File: config.mk
export PLATFORM = asap7
export DESIGN_NAME = bus_arbiter_2to1_flat
export DESIGN_NICKNAME = d
export VERILOG_FILES = /design/src/rtl/bus_arbiter_2to1_if.sv /design/src/rtl/bus_arbiter_2to1.sv /design/src/flat_wrapper.sv
export SDC_FILE = /design/constraint.sdc
export NUM_CORES = 1
export LEC_CHECK = 0
export BUFFER_PORTS_ARGS = -buffer_cell BUFx2_ASAP7_75t_R
export CAP_MARGIN = 20
export CORE_MARGIN = 0.5
export CORE_UTILIZATION = 50
export CORNER = TC
export CTS_BUF_LIST = BUFx8_ASAP7_75t_R BUFx16f_ASAP7_75t_R
export DETAILED_ROUTE_END_ITERATION = 8
export PLACE_DENSITY_LB_ADDON = 0.12
export SYNTH_ARGS = -nofsm -noshare
export SYNTH_HDL_FRONTEND = slang
export SYNTH_SLANG_ARGS = --single-unit
File: constraint.sdc
# times in ps, capacitances in fF
create_clock -name clk -period 320 [get_ports clk]
set_input_delay 16 -clock clk [delete_from_list [all_inputs] [get_ports clk]]
set_output_delay 16 -clock clk [all_outputs]
set_load 2 [all_outputs]
File: src/rtl/bus_arbiter_2to1_if.sv
// Handshake bundle between two requesters, the 2:1 arbiter and the downstream consumer.
// The slave modport is the arbiter's view. The master modport is the requester/consumer side.
interface bus_arbiter_2to1_if #(
    parameter int WIDTH = 16
);
    logic             req0_valid;
    logic [WIDTH-1:0] req0_data;
    logic             req0_last;
    logic             req0_ready;
    logic             req1_valid;
    logic [WIDTH-1:0] req1_data;
    logic             req1_last;
    logic             req1_ready;
    logic             out_valid;
    logic [WIDTH-1:0] out_data;
    logic             out_ready;

    modport master (
        output req0_valid, req0_data, req0_last,
        input  req0_ready,
        output req1_valid, req1_data, req1_last,
        input  req1_ready,
        input  out_valid, out_data,
        output out_ready
    );

    modport slave (
        input  req0_valid, req0_data, req0_last,
        output req0_ready,
        input  req1_valid, req1_data, req1_last,
        output req1_ready,
        output out_valid, out_data,
        input  out_ready
    );
endinterface

File: src/rtl/bus_arbiter_2to1.sv
// Round-robin 2:1 burst arbiter. It holds the grant until a last beat or until MAX_BEATS beats.
// The selected beat is registered into a single valid/ready output stage.
module bus_arbiter_2to1 #(
    parameter int WIDTH     = 16,
    parameter int MAX_BEATS = 8
) (
    input  logic               clk,
    input  logic               reset,
    bus_arbiter_2to1_if.slave  bus,
    output logic               sel,
    output logic [1:0]         grant,
    output logic               burst_trunc
);
    localparam int CNT_W = $clog2(MAX_BEATS + 1);

    typedef enum logic {IDLE, BUSY} state_e;

    state_e           state_q, state_d;
    logic             sel_q, sel_d;
    logic             prio_q, prio_d;
    logic [CNT_W-1:0] beat_cnt_q, beat_cnt_d;
    logic             out_valid_q, out_valid_d;
    logic [WIDTH-1:0] out_data_q, out_data_d;
    logic             burst_trunc_q, burst_trunc_d;

    logic             slot_free;
    logic             own_valid;
    logic             own_last;
    logic [WIDTH-1:0] own_data;
    logic             cnt_full;

    always_ff @(posedge clk or posedge reset) begin
        if (reset) begin
            state_q       <= IDLE;
            sel_q         <= 1'b0;
            prio_q        <= 1'b0;
            beat_cnt_q    <= '0;
            out_valid_q   <= 1'b0;
            out_data_q    <= '0;
            burst_trunc_q <= 1'b0;
        end else begin
            state_q       <= state_d;
            sel_q         <= sel_d;
            prio_q        <= prio_d;
            beat_cnt_q    <= beat_cnt_d;
            out_valid_q   <= out_valid_d;
            out_data_q    <= out_data_d;
            burst_trunc_q <= burst_trunc_d;
        end
    end

    always_comb begin
        state_d        = state_q;
        sel_d          = sel_q;
        prio_d         = prio_q;
        beat_cnt_d     = beat_cnt_q;
        out_valid_d    = out_valid_q;
        out_data_d     = out_data_q;
        burst_trunc_d  = 1'b0;
        bus.req0_ready = 1'b0;
        bus.req1_ready = 1'b0;

        // The output register can take a new beat when it is empty or draining this cycle.
        slot_free = !out_valid_q || bus.out_ready;
        own_valid = sel_q ? bus.req1_valid : bus.req0_valid;
        own_last  = sel_q ? bus.req1_last  : bus.req0_last;
        own_data  = sel_q ? bus.req1_data  : bus.req0_data;
        cnt_full  = (beat_cnt_q == CNT_W'(MAX_BEATS - 1));

        if (out_valid_q && bus.out_ready) begin
            out_valid_d = 1'b0;
        end

        case (state_q)
            IDLE: begin
                if (bus.req0_valid || bus.req1_valid) begin
                    sel_d      = (bus.req0_valid && bus.req1_valid) ? prio_q : bus.req1_valid;
                    state_d    = BUSY;
                    beat_cnt_d = '0;
                end
            end
            BUSY: begin
                bus.req0_ready = !sel_q && slot_free;
                bus.req1_ready = sel_q && slot_free;
                if (own_valid && slot_free) begin
                    out_valid_d = 1'b1;
                    out_data_d  = own_data;
                    beat_cnt_d  = beat_cnt_q + 1'b1;
                    if (own_last || cnt_full) begin
                        state_d       = IDLE;
                        prio_d        = !sel_q;
                        beat_cnt_d    = '0;
                        burst_trunc_d = !own_last;
                    end
                end
            end
            default: state_d = IDLE;
        endcase
    end

    // sel keeps the last owner through IDLE so the mux does not glitch between bursts.
    assign sel           = sel_q;
    assign grant         = (state_q == BUSY) ? (sel_q ? 2'b10 : 2'b01) : 2'b00;
    assign bus.out_valid = out_valid_q;
    assign bus.out_data  = out_data_q;
    assign burst_trunc   = burst_trunc_q;
endmodule

File: src/flat_wrapper.sv
// flat-port wrapper written by rule: the top's interface ports become plain ports
module bus_arbiter_2to1_flat 
#(
    parameter int WIDTH     = 16,
    parameter int MAX_BEATS = 8
)
  (clk, reset, sel, grant, burst_trunc, bus_req0_valid, bus_req0_data, bus_req0_last, bus_req0_ready, bus_req1_valid, bus_req1_data, bus_req1_last, bus_req1_ready, bus_out_valid, bus_out_data, bus_out_ready);
  bus_arbiter_2to1_if #(.WIDTH(WIDTH)) bus_i ();
  input  logic clk;
  input  logic reset;
  output logic sel;
  output logic [1:0] grant;
  output logic burst_trunc;
  input wire logic [$bits(bus_i.req0_valid)-1:0] bus_req0_valid;
  input wire logic [$bits(bus_i.req0_data)-1:0] bus_req0_data;
  input wire logic [$bits(bus_i.req0_last)-1:0] bus_req0_last;
  output wire logic [$bits(bus_i.req0_ready)-1:0] bus_req0_ready;
  input wire logic [$bits(bus_i.req1_valid)-1:0] bus_req1_valid;
  input wire logic [$bits(bus_i.req1_data)-1:0] bus_req1_data;
  input wire logic [$bits(bus_i.req1_last)-1:0] bus_req1_last;
  output wire logic [$bits(bus_i.req1_ready)-1:0] bus_req1_ready;
  output wire logic [$bits(bus_i.out_valid)-1:0] bus_out_valid;
  output wire logic [$bits(bus_i.out_data)-1:0] bus_out_data;
  input wire logic [$bits(bus_i.out_ready)-1:0] bus_out_ready;
  assign bus_i.req0_valid = bus_req0_valid;
  assign bus_i.req0_data = bus_req0_data;
  assign bus_i.req0_last = bus_req0_last;
  assign bus_req0_ready = bus_i.req0_ready;
  assign bus_i.req1_valid = bus_req1_valid;
  assign bus_i.req1_data = bus_req1_data;
  assign bus_i.req1_last = bus_req1_last;
  assign bus_req1_ready = bus_i.req1_ready;
  assign bus_out_valid = bus_i.out_valid;
  assign bus_out_data = bus_i.out_data;
  assign bus_i.out_ready = bus_out_ready;
  bus_arbiter_2to1 #(.WIDTH(WIDTH), .MAX_BEATS(MAX_BEATS)) u_core (.clk(clk), .reset(reset), .bus(bus_i), .sel(sel), .grant(grant), .burst_trunc(burst_trunc));
endmodule
File: asap7_excerpts/config.mk
# Excerpt of asap7/config.mk
# The design's config.mk overrides what is set with ?=.
export DONT_USE_CELLS          = *x1p*_ASAP7* *xp*_ASAP7*
export DONT_USE_CELLS          += SDF* ICG*
export IO_PLACER_H             ?= M4
export IO_PLACER_V             ?= M5
export PLACE_DENSITY ?= 0.60
export MIN_ROUTING_LAYER       ?= M2
export MIN_CLK_ROUTING_LAYER   ?= M4
export MAX_ROUTING_LAYER       ?= M7
File: asap7_excerpts/tech.lef
# Excerpt of asap7/lef/asap7_tech_1x_201209.lef
LAYER M1
  TYPE ROUTING ;
  DIRECTION VERTICAL ;
  PITCH 0.036 ;
  WIDTH 0.018 ;
END M1
LAYER M2
  TYPE ROUTING ;
  DIRECTION HORIZONTAL ;
  WIDTH 0.018 ;
  PITCH 0.045 0.036 ;
END M2
LAYER M3
  TYPE ROUTING ;
  DIRECTION VERTICAL ;
  PITCH 0.036 ;
  WIDTH 0.018 ;
END M3
LAYER M4
  TYPE ROUTING ;
  DIRECTION HORIZONTAL ;
  PITCH 0.048 ;
  WIDTH 0.024 ;
END M4
LAYER M5
  TYPE ROUTING ;
  DIRECTION VERTICAL ;
  PITCH 0.048 ;
  WIDTH 0.024 ;
END M5
LAYER M6
  TYPE ROUTING ;
  DIRECTION HORIZONTAL ;
  PITCH 0.064 ;
  WIDTH 0.032 ;
END M6
LAYER M7
  TYPE ROUTING ;
  DIRECTION VERTICAL ;
  PITCH 0.064 ;
  WIDTH 0.032 ;
  TYPE ROUTING ;
  DIRECTION VERTICAL ;
END M7
# Excerpt of asap7/lef/asap7sc7p5t_28_R_1x_220121a.lef
SITE asap7sc7p5t
  CLASS CORE ;
  SIZE 0.054 BY 0.270 ;
END asap7sc7p5t
File: asap7_excerpts/setRC.tcl
# Excerpt of asap7/setRC.tcl
# kohm/um and fF/um, for estimates until the routed wires are extracted.
set_layer_rc -layer M2 -resistance 4.62311E-02 -capacitance 1.84542E-01
set_layer_rc -layer M3 -resistance 3.63251E-02 -capacitance 1.53955E-01
set_layer_rc -layer M4 -resistance 2.03083E-02 -capacitance 1.89434E-01
set_layer_rc -layer M5 -resistance 1.93005E-02 -capacitance 1.71593E-01
set_layer_rc -layer M6 -resistance 1.18619E-02 -capacitance 1.76146E-01
set_layer_rc -layer M7 -resistance 1.25311E-02 -capacitance 1.47030E-01
set_wire_rc -signal -resistance 3.23151E-02 -capacitance 1.73323E-01
set_wire_rc -clock -resistance 5.13971E-02 -capacitance 1.44549E-01
File: asap7_excerpts/cells.lib
/* Parts of the Liberty data used for synthesis and timing (excerpt, values as in the source). It
   holds, for a selection of cell families, the type with the most instances after synthesis. It
   also covers part of the worst setup path after layout. Delay tables are given for some arcs of
   that path, cut to the rows and columns near its slews and loads. Where several tables fit an
   arc's edges, the slowest sets its delay; tables that set no delay on this path are left out. The
   other tables are samples, cut to their first index points. Units and nominal conditions, the same
   in each file, are given once. Other cells, attributes and tables are omitted. */
/* asap7/lib/NLDM/asap7sc7p5t_AO_RVT_TT_nldm_211120.lib.gz */
library (asap7sc7p5t_AO_RVT_TT_nldm_211120) {
  delay_model : table_lookup;
  capacitive_load_unit (1,ff);
  leakage_power_unit : "1pW";
  time_unit : "1ps";
  voltage_unit : "1V";
  input_threshold_pct_fall : 50;
  input_threshold_pct_rise : 50;
  nom_temperature : 25;
  nom_voltage : 0.7;
  output_threshold_pct_fall : 50;
  output_threshold_pct_rise : 50;
  slew_lower_threshold_pct_fall : 10;
  slew_lower_threshold_pct_rise : 10;
  slew_upper_threshold_pct_fall : 90;
  slew_upper_threshold_pct_rise : 90;
  operating_conditions (PVT_0P7V_25C) {
    process : 1;
    temperature : 25;
    voltage : 0.7;
  }
  lu_table_template (delay_template_7x7_x1) {
    variable_1 : input_net_transition;
    variable_2 : total_output_net_capacitance;
  }
  cell (AO21x2_ASAP7_75t_R) {
    area : 0.10206;
    pin (Y) {
      direction : output;
      function : "(A1 * A2) + (B)";
      timing () {
        related_pin : "B";
        timing_sense : positive_unate;
        timing_type : combinational;
        when : "(!A1 * A2)";
        cell_fall (delay_template_7x7_x1) {
          index_1 ("5, 10, 20");
          index_2 ("2.88, 5.76");
          values ( \
            "28.8538, 34.6081", \
            "30.1124, 35.8648", \
            "32.6963, 38.4512" \
          );
        }
      }
    }
    pin (A1) {
      direction : input;
      capacitance : 0.556339;
      rise_capacitance : 0.556339;
      fall_capacitance : 0.548766;
    }
    pin (A2) {
      direction : input;
      capacitance : 0.5718;
      rise_capacitance : 0.5718;
      fall_capacitance : 0.571398;
    }
    pin (B) {
      direction : input;
      capacitance : 0.572446;
      rise_capacitance : 0.565206;
      fall_capacitance : 0.572446;
    }
  }
  cell (AOI21x1_ASAP7_75t_R) {
    area : 0.11664;
    leakage_power () {
      value : 126.959;
    }
    pin (Y) {
      direction : output;
      function : "(!A1 * !B) + (!A2 * !B)";
      timing () {
        related_pin : "B";
        timing_sense : negative_unate;
        timing_type : combinational;
        when : "(A1 * !A2)";
        cell_rise (delay_template_7x7_x1) {
          index_1 ("10, 20");
          index_2 ("0.36, 0.72, 1.44");
          values ( \
            "10.3047, 11.7541, 14.7002", \
            "13.0771, 14.8806, 17.9231" \
          );
        }
      }
    }
    pin (A1) {
      direction : input;
      capacitance : 1.11252;
      rise_capacitance : 1.09883;
      fall_capacitance : 1.11252;
    }
    pin (A2) {
      direction : input;
      capacitance : 0.963289;
      rise_capacitance : 0.963289;
      fall_capacitance : 0.962465;
    }
    pin (B) {
      direction : input;
      capacitance : 1.13437;
      rise_capacitance : 1.13437;
      fall_capacitance : 1.1324;
    }
  }
}
/* asap7/lib/NLDM/asap7sc7p5t_INVBUF_RVT_TT_nldm_220122.lib.gz */
library (asap7sc7p5t_INVBUF_RVT_TT_nldm_211120) {
  cell (INVx1_ASAP7_75t_R) {
    area : 0.04374;
    leakage_power () {
      value : 51.1588;
    }
    pin (Y) {
      direction : output;
      function : "!A";
    }
    pin (A) {
      direction : input;
      capacitance : 0.619928;
      rise_capacitance : 0.619928;
      fall_capacitance : 0.619647;
    }
  }
}
/* asap7/lib/NLDM/asap7sc7p5t_OA_RVT_TT_nldm_211120.lib.gz */
library (asap7sc7p5t_OA_RVT_TT_nldm_211120) {
  lu_table_template (delay_template_7x7_x1) {
    variable_1 : input_net_transition;
    variable_2 : total_output_net_capacitance;
  }
  cell (OA211x2_ASAP7_75t_R) {
    area : 0.11664;
    pin (Y) {
      direction : output;
      function : "(A1 * B * C) + (A2 * B * C)";
      timing () {
        related_pin : "B";
        timing_sense : positive_unate;
        timing_type : combinational;
        when : "(A1 * A2 * C)";
        cell_fall (delay_template_7x7_x1) {
          index_1 ("10, 20, 40, 80");
          index_2 ("1.44, 2.88");
          values ( \
            "36.8354, 40.8781", \
            "40.1358, 44.159", \
            "47.7278, 51.6978", \
            "61.6576, 65.7377" \
          );
        }
      }
    }
    pin (A1) {
      direction : input;
      capacitance : 0.488092;
      rise_capacitance : 0.483123;
      fall_capacitance : 0.488092;
    }
    pin (A2) {
      direction : input;
      capacitance : 0.516908;
      rise_capacitance : 0.516651;
      fall_capacitance : 0.516908;
    }
    pin (B) {
      direction : input;
      capacitance : 0.393812;
      rise_capacitance : 0.393812;
      fall_capacitance : 0.387549;
    }
    pin (C) {
      direction : input;
      capacitance : 0.404454;
      rise_capacitance : 0.404454;
      fall_capacitance : 0.395856;
    }
  }
}
/* asap7/lib/NLDM/asap7sc7p5t_SEQ_RVT_TT_nldm_220123.lib */
library (asap7sc7p5t_SEQ_RVT_TT_nldm_220123) {
  lu_table_template (delay_template_7x7) {
    variable_1 : input_net_transition;
    variable_2 : total_output_net_capacitance;
  }
  power_lut_template (passive_power_template_7x1) {
    variable_1 : input_transition_time;
  }
  cell (DFFASRHQNx1_ASAP7_75t_R) {
    area : 0.37908;
    leakage_power () {
      value : 288.555;
    }
    pin (QN) {
      direction : output;
      function : "IQN";
      timing () {
        related_pin : "CLK";
        timing_sense : non_unate;
        timing_type : rising_edge;
        cell_fall (delay_template_7x7) {
          index_1 ("10, 20");
          index_2 ("1.44, 2.88, 5.76");
          values ( \
            "59.8579, 68.9454, 82.3745", \
            "63.2169, 72.3062, 85.7377" \
          );
        }
      }
    }
    pin (CLK) {
      direction : input;
      capacitance : 0.462899;
      rise_capacitance : 0.462899;
      fall_capacitance : 0.461096;
      internal_power () {
        when : "(!D * !RESETN * !SETN * !QN)";
        rise_power (passive_power_template_7x1) {
          index_1 ("5, 10, 20");
          values ( \
            "0.267014, 0.264108, 0.259228" \
          );
        }
      }
    }
    pin (D) {
      direction : input;
      capacitance : 0.561679;
      rise_capacitance : 0.561679;
      fall_capacitance : 0.558755;
    }
    pin (RESETN) {
      direction : input;
      capacitance : 0.73979;
      rise_capacitance : 0.73979;
      fall_capacitance : 0.737324;
    }
    pin (SETN) {
      direction : input;
      capacitance : 1.07945;
      rise_capacitance : 1.07724;
      fall_capacitance : 1.07945;
    }
    ff (IQN,IQNN) {
      clear : "!SETN";
      clocked_on : "CLK";
      next_state : "!D";
      preset : "!RESETN";
    }
  }
}
/* asap7/lib/NLDM/asap7sc7p5t_SIMPLE_RVT_TT_nldm_211120.lib.gz */
library (asap7sc7p5t_SIMPLE_RVT_TT_nldm_211120) {
  lu_table_template (delay_template_7x7_x1) {
    variable_1 : input_net_transition;
    variable_2 : total_output_net_capacitance;
  }
  cell (AND2x2_ASAP7_75t_R) {
    area : 0.08748;
    pin (Y) {
      direction : output;
      function : "(A * B)";
      timing () {
        related_pin : "A";
        timing_sense : positive_unate;
        timing_type : combinational;
        cell_fall (delay_template_7x7_x1) {
          index_1 ("40, 80, 160");
          index_2 ("1.44, 2.88");
          values ( \
            "32.0602, 35.2617", \
            "42.0096, 45.4473", \
            "56.0245, 59.8294" \
          );
        }
      }
    }
    pin (A) {
      direction : input;
      capacitance : 0.483326;
      rise_capacitance : 0.483326;
      fall_capacitance : 0.470103;
    }
    pin (B) {
      direction : input;
      capacitance : 0.526322;
      rise_capacitance : 0.526025;
      fall_capacitance : 0.526322;
    }
  }
  cell (AND2x4_ASAP7_75t_R) {
    area : 0.1458;
    pin (Y) {
      direction : output;
      function : "(A * B)";
      timing () {
        related_pin : "A";
        timing_sense : positive_unate;
        timing_type : combinational;
        cell_fall (delay_template_7x7_x1) {
          index_1 ("20, 40");
          index_2 ("2.88, 5.76, 11.52");
          values ( \
            "24.7494, 27.8549, 33.1097", \
            "31.4456, 34.5488, 39.899" \
          );
        }
      }
    }
    pin (A) {
      direction : input;
      capacitance : 1.02282;
      rise_capacitance : 1.02282;
      fall_capacitance : 1.00014;
    }
    pin (B) {
      direction : input;
      capacitance : 0.986417;
      rise_capacitance : 0.98545;
      fall_capacitance : 0.986417;
    }
  }
}
Yosys cells after proc, flatten, opt, wreduce, memory -nomap -nowiden
Cells that the tools add are included.
{ "totals": {"inputBits": 39, "word_cells": 49, "regBits": 25, "out_inout_bits": 23} }
{ "op_classes": {"muxes": 22, "n_addsub": 1, "n_eq_ne": 3, "n_reduce_logical": 15, "bitwise_logic": 1} }
{ "op_table": {"columns": ["op", "n"], "rows": [
  ["$mux 16", 1],
  ["$mux 1", 14],
  ["$mux 4", 3],
  ["$pmux 4 s2", 1],
  ["$reduce_and 2->1", 3],
  ["$logic_and 1x1->1", 5],
  ["$add 4x1->4 const B", 1],
  ["$eq 4x3->1 const B", 1],
  ["$mux 2", 2],
  ["$logic_not 1->1", 3],
  ["$logic_or 1x1->1", 3],
  ["$reduce_and 3->1", 1],
  ["$ne 2x1->1 const B", 1],
  ["$ne 2x2->1 const B", 1],
  ["$pmux 1 s2", 1],
  ["$not 1->1", 1]
]} }

Depth between registers and ports, before layout
{ "depth": {"word_depth": 5, "mapped_depth": 6, "mapped_depth_nobuf": 5} }

Least setup slack after synthesis
No wires, ideal clock.
{ "synth_timing": {"path_kind": "register -> register", "from": "register u_core.sel_q, in the netlist u_core.sel", "to": "register u_core.out_data_q[15], in the netlist u_core.bus.out_data[15]", "arrival_time_ps": 235.6, "path_buffers": 1, "stages_incl_launch_ff": 7, "setup_slack_ps": 60.3, "setup_ps": 24.1, "period_less_slack_ps": 259.7, "cell_sequence": "DFFASRHQNx1 > AND2x2 > AO21x2 > AND2x4 > BUFx3 > OA211x2 > AOI21x1"} }
{ "synth_via": {"elab_chain_cells": 3, "word_cells_on_any_way": 4} }
{ "synth_lines": {"columns": ["element", "line_no", "source"], "rows": [
  ["start, declared", "bus_arbiter_2to1.sv:19", "logic sel_q, sel_d;"],
  ["start signal, assigned", "bus_arbiter_2to1.sv:43", "sel_q <= sel_d;"],
  ["$mux 1", "bus_arbiter_2to1.sv:65", "own_valid = sel_q ? bus.req1_valid : bus.req0_valid;"],
  ["$logic_and 1x1->1", "bus_arbiter_2to1.sv:85", "if (own_valid && slot_free) begin"],
  ["$reduce_and 2->1 (no source line)", null, null],
  ["end signal, assigned", "bus_arbiter_2to1.sv:47", "out_data_q <= out_data_d;"],
  ["end, declared", "bus_arbiter_2to1.sv:23", "logic [WIDTH-1:0] out_data_q, out_data_d;"]
]} }
Parallel ways exist; a longest one is shown, timed or not.
A chain may end at the register's enable or synchronous reset.

Final worst setup path
{ "layout_timing": {"from": "register u_core.sel_q, in the netlist u_core.sel", "to": "register u_core.out_data_q[11], in the netlist u_core.bus.out_data[11]"} }
The elaborated chain is that of the path after synthesis.

Use of the excerpt's cells after synthesis
{ "synth_cells_by_type": {"columns": ["cell", "n", "area_um2"], "rows": [
  ["INVx1", 40, 1.750],
  ["DFFASRHQNx1", 25, 9.477],
  ["AOI21x1", 20, 2.333],
  ["OA211x2", 18, 2.100],
  ["AND2x2", 8, 0.700],
  ["AO21x2", 2, 0.204],
  ["AND2x4", 1, 0.146],
  ["other types (15)", 47, 4.184],
  ["all cells", 161, 20.893]
]} }

Cell delays on the worst setup path of the routed design
Extracted parasitics: loads include the wires, and delays are computed at the effective capacitance, not at the whole load.
{ "layout_path_start": {"path_kind": "register -> register", "launch_clock_arrival_ps": 45.7} }
{ "layout_path_arcs": {"columns": ["cell", "arc", "edge_in_out", "input_wire_delay_ps", "input_transition_ps", "output_load_fF", "cell_delay_ps"], "rows": [
  ["DFFASRHQNx1", "CLK -> QN", "rise -> fall", 0.0, 17.6, 5.29, 82.4],
  ["AND2x2", "A -> Y", "fall -> fall", 0.4, 55.8, 0.63, 34.1],
  ["AO21x2", "B -> Y", "fall -> fall", 0.0, 9.0, 4.73, 33.4],
  ["AND2x4", "A -> Y", "fall -> fall", 0.2, 23.4, 11.25, 32.0],
  ["OA211x2", "B -> Y", "fall -> fall", 3.9, 28.7, 1.29, 43.0],
  ["AOI21x1", "B -> Y", "fall -> rise", 0.1, 14.8, 0.96, 14.2]
]} }
{ "layout_capture": {"arrival_time_ps": 289.6, "required_ps": 346.5, "setup_slack_ps": 56.9} }

==> impl_metrics.ini <==
[clock_network]
cts_tree = done
post-cts-setup-buffer-count = 0
clock-sinks = 25
clock_latency_ps = 46
postCtsResizedCells = 0
root_buffer = BUFx8
numCtsBuffers = 3
clk_pin_slew_ps = 18
cts_buffer_depth = 2
htree_levels = 1

[job]
drv_cap = 0

[yosys]
ys_seq_area_share_pct = 45.36
syn_inst = 161
syn_area_um2 = 20.89
yosysUniqueCellTypes = 22
ys_ff_latch = 25
avgSynthCellArea_um2 = 0.1298
yosysWarningCount = 1

[sta]
tns_ps = 0
relSlewSlack_pct = 34.18
holdWs_ps = -0.5374
worstMarginPinSlew_ps = 210.6
period_minus_slack_ps = 263.1
finalClockSkew_ps = 2.424
final_max_slew_viol_count = 0
max_freq_mhz = 3801
finalHoldViolations = 1
rsz0062_at_grt = false
fin_crit_sh_pct = 82.22
setup_viol = 0

[power_and_ir_drop]
seqPwrFrac_pct = 33.9
netSwitchingPower_uw = 226.9
power_frac_comb_pct = 55.1
p_per_area_mw_per_mm2 = 19580
p_sw_share_pct = 41.13
clkPwrFrac_pct = 11.0
power_uw = 551.5
vdd_drop_max_mv = 8.145
internal-power_uw = 324.6
p_leak_uw = 0.01899

[routing]
drtPass1Iterations = 3
post-route-drc-count = 0
routedWlPerCell_um = 1.332
vias = 1631
drtIter0Drc = 35
via_per_inst = 5.529
ant_nets = 0
wirelength_um = 393

[die]
rows = 23
fp.dieW_um = 7.464
die_y_um = 7.464
core-area_um2 = 39.57
initial_core_util_pct = 52.80
die_area_um2 = 55.71
pin_count = 62

[setup_path]
path_max_fanout = 20
start_kind = flip-flop
crit_path_end_kind = flip-flop
worstPathArrival_ps = 290
path_class = flip-flop to flip-flop
crit_required_ps = 347

[global_routing]
grt_pass1_vias = 1666
gr-total-overflow = 0
grt_max_degree = 26
track_usage_pct = 9.194
grt_pass1_wl_um = 678

[status]
violations = negative hold slack
status = complete, but fails checks

[finish]
final_cell_mix = BUFx2, INVx1, DFFASRHQNx1, TIEHIx1, AOI21x1
drive_gt1_share_pct = 41.37
final_common_cell = BUFx2
stdcell_area_um2 = 28.17
antennaDiodeCount = 0
nNetsFinal = 289
final_util_pct = 71.19
area_growth_pct = 34.82
fillers = 219

[place]
hpwlAfterDp_um = 314.3
io_buffers = 61
globalplace.congestion = 0.5016
placed_area_um2 = 27.45

[worst_hold_path]
min_path_type = input pin to flip-flop
==> area by class of cell <==
cell class / count / area (µm²) / share of cell area [%]
sequential: 25 / 9.477 / 33.64
tie: 25 / 1.094 / 3.882
tap: 46 / 1.341 / 4.762
clock inverter: 1 / 0.04374 / 0.1553
multi-input combinational: 88 / 9.010 / 31.99
timing repair buffer: 66 / 4.855 / 17.24
clock buffer: 3 / 0.5249 / 1.863
inverter: 41 / 1.823 / 6.470
==> state kept, by name, indices dropped and copies added, names as in the netlist <==
name and flops:
u_core.bus.out_data 16, u_core.burst_trunc 1, u_core.sel 1, u_core.state_q 1, u_core.prio_q 1, u_core.beat_cnt_q 4, u_core.bus.out_valid 1
==> stage by stage <==
step	hold WS (ps)	worst slack, ps	std cells
floorplan	26.93	60.28	185
global placement	48.04	58.98	289
detailed placement	47.82	57.35	289
CTS	0.3978	61.03	295
global route	1.592	51.92	295
finish	-0.5374	56.91	295
==> worst max-delay path, cell delays in order (launching register included) <==
cell,delay [ps]
DFFASRHQNx1,82
AND2x2,34
AO21x2,33
AND2x4,32
OA211x2,43
AOI21x1,14
==> worst paths after layout <==
check / from / end / slack (ps) / cells past startpoint
max: u_core.sel / u_core.bus.out_data[11] / 57 / 5
max in group asynchronous: reset / u_core.beat_cnt_q[3] / 264 / 2
max reg2reg: u_core.sel / u_core.bus.out_data[11] / 57 / 5
min in group asynchronous: reset / u_core.bus.out_data[3] / 20 / 2
min reg2reg: u_core.bus.out_data[13] / u_core.bus.out_data[13] / 57 / 1
min: bus_req1_last / u_core.burst_trunc / -0.5 / 3
==> cell families after synthesis <==
| logic type | after synthesis | synth area share, % |
|---|---|---|
| AO/OA/AOI/OAI | 47 | 25.33 |
| buffers and inverters | 47 | 11.30 |
| AND/OR/NAND/NOR | 41 | 17.79 |
| flip-flops | 25 | 45.36 |
| other | 1 | 0.2094 |
==> per-layer routing <==
layer | global-route usage (%) | vias to the layer above | part of all wire, % | wire (µm)
M1 | - | 659 | - | -
M2 | 19.14 | 847 | 35 | 139
M3 | 19.97 | 87 | 52 | 203
M4 | 2.731 | 38 | 7.1 | 28
M5 | 2.953 | 0 | 5.6 | 22
M6 | 0 | 0 | 0 | 0
M7 | 0 | - | 0 | 0
==> cells in the mapped netlist <==
master / instances / area, µm²
OR2x2: 2 / 0.1750
NAND2x2: 1 / 0.1458
AND4x1: 1 / 0.1021
TIEHIx1: 1 / 0.04374
AO32x1: 1 / 0.1166
AND2x4: 1 / 0.1458
DFFASRHQNx1: 25 / 9.477
BUFx2: 3 / 0.2187
BUFx3: 2 / 0.1750
AND3x1: 4 / 0.3499
AND2x2: 8 / 0.6998
OA211x2: 18 / 2.100
NAND2x1: 19 / 1.662
AO21x1: 5 / 0.4374
NOR2x1: 4 / 0.3499
INVx3: 1 / 0.07290
AOI21x1: 20 / 2.333
BUFx6f: 1 / 0.1458
INVx1: 40 / 1.750
OR3x1: 1 / 0.08748
OA21x2: 1 / 0.1021
AO21x2: 2 / 0.2041
==> what timing repair did <==
action,in CTS,in global routing
endpoints found under the hold margin,1,0
setup endpoints to repair,0,0
hold buffers,2,0
==> power by group through the flow <==
stage          Combinational [µW]  Clock (µW)  Sequential [µW]
2_1_floorplan                 235           0              185
3_3_place_gp                  300           0              189
3_5_place_dp                  303           0              190
4_1_cts                       306        61.4              187
5_1_grt                       320        63.4              190
6_report                      304        60.5              187
Note: power is estimated with default switching activity, not from simulation.
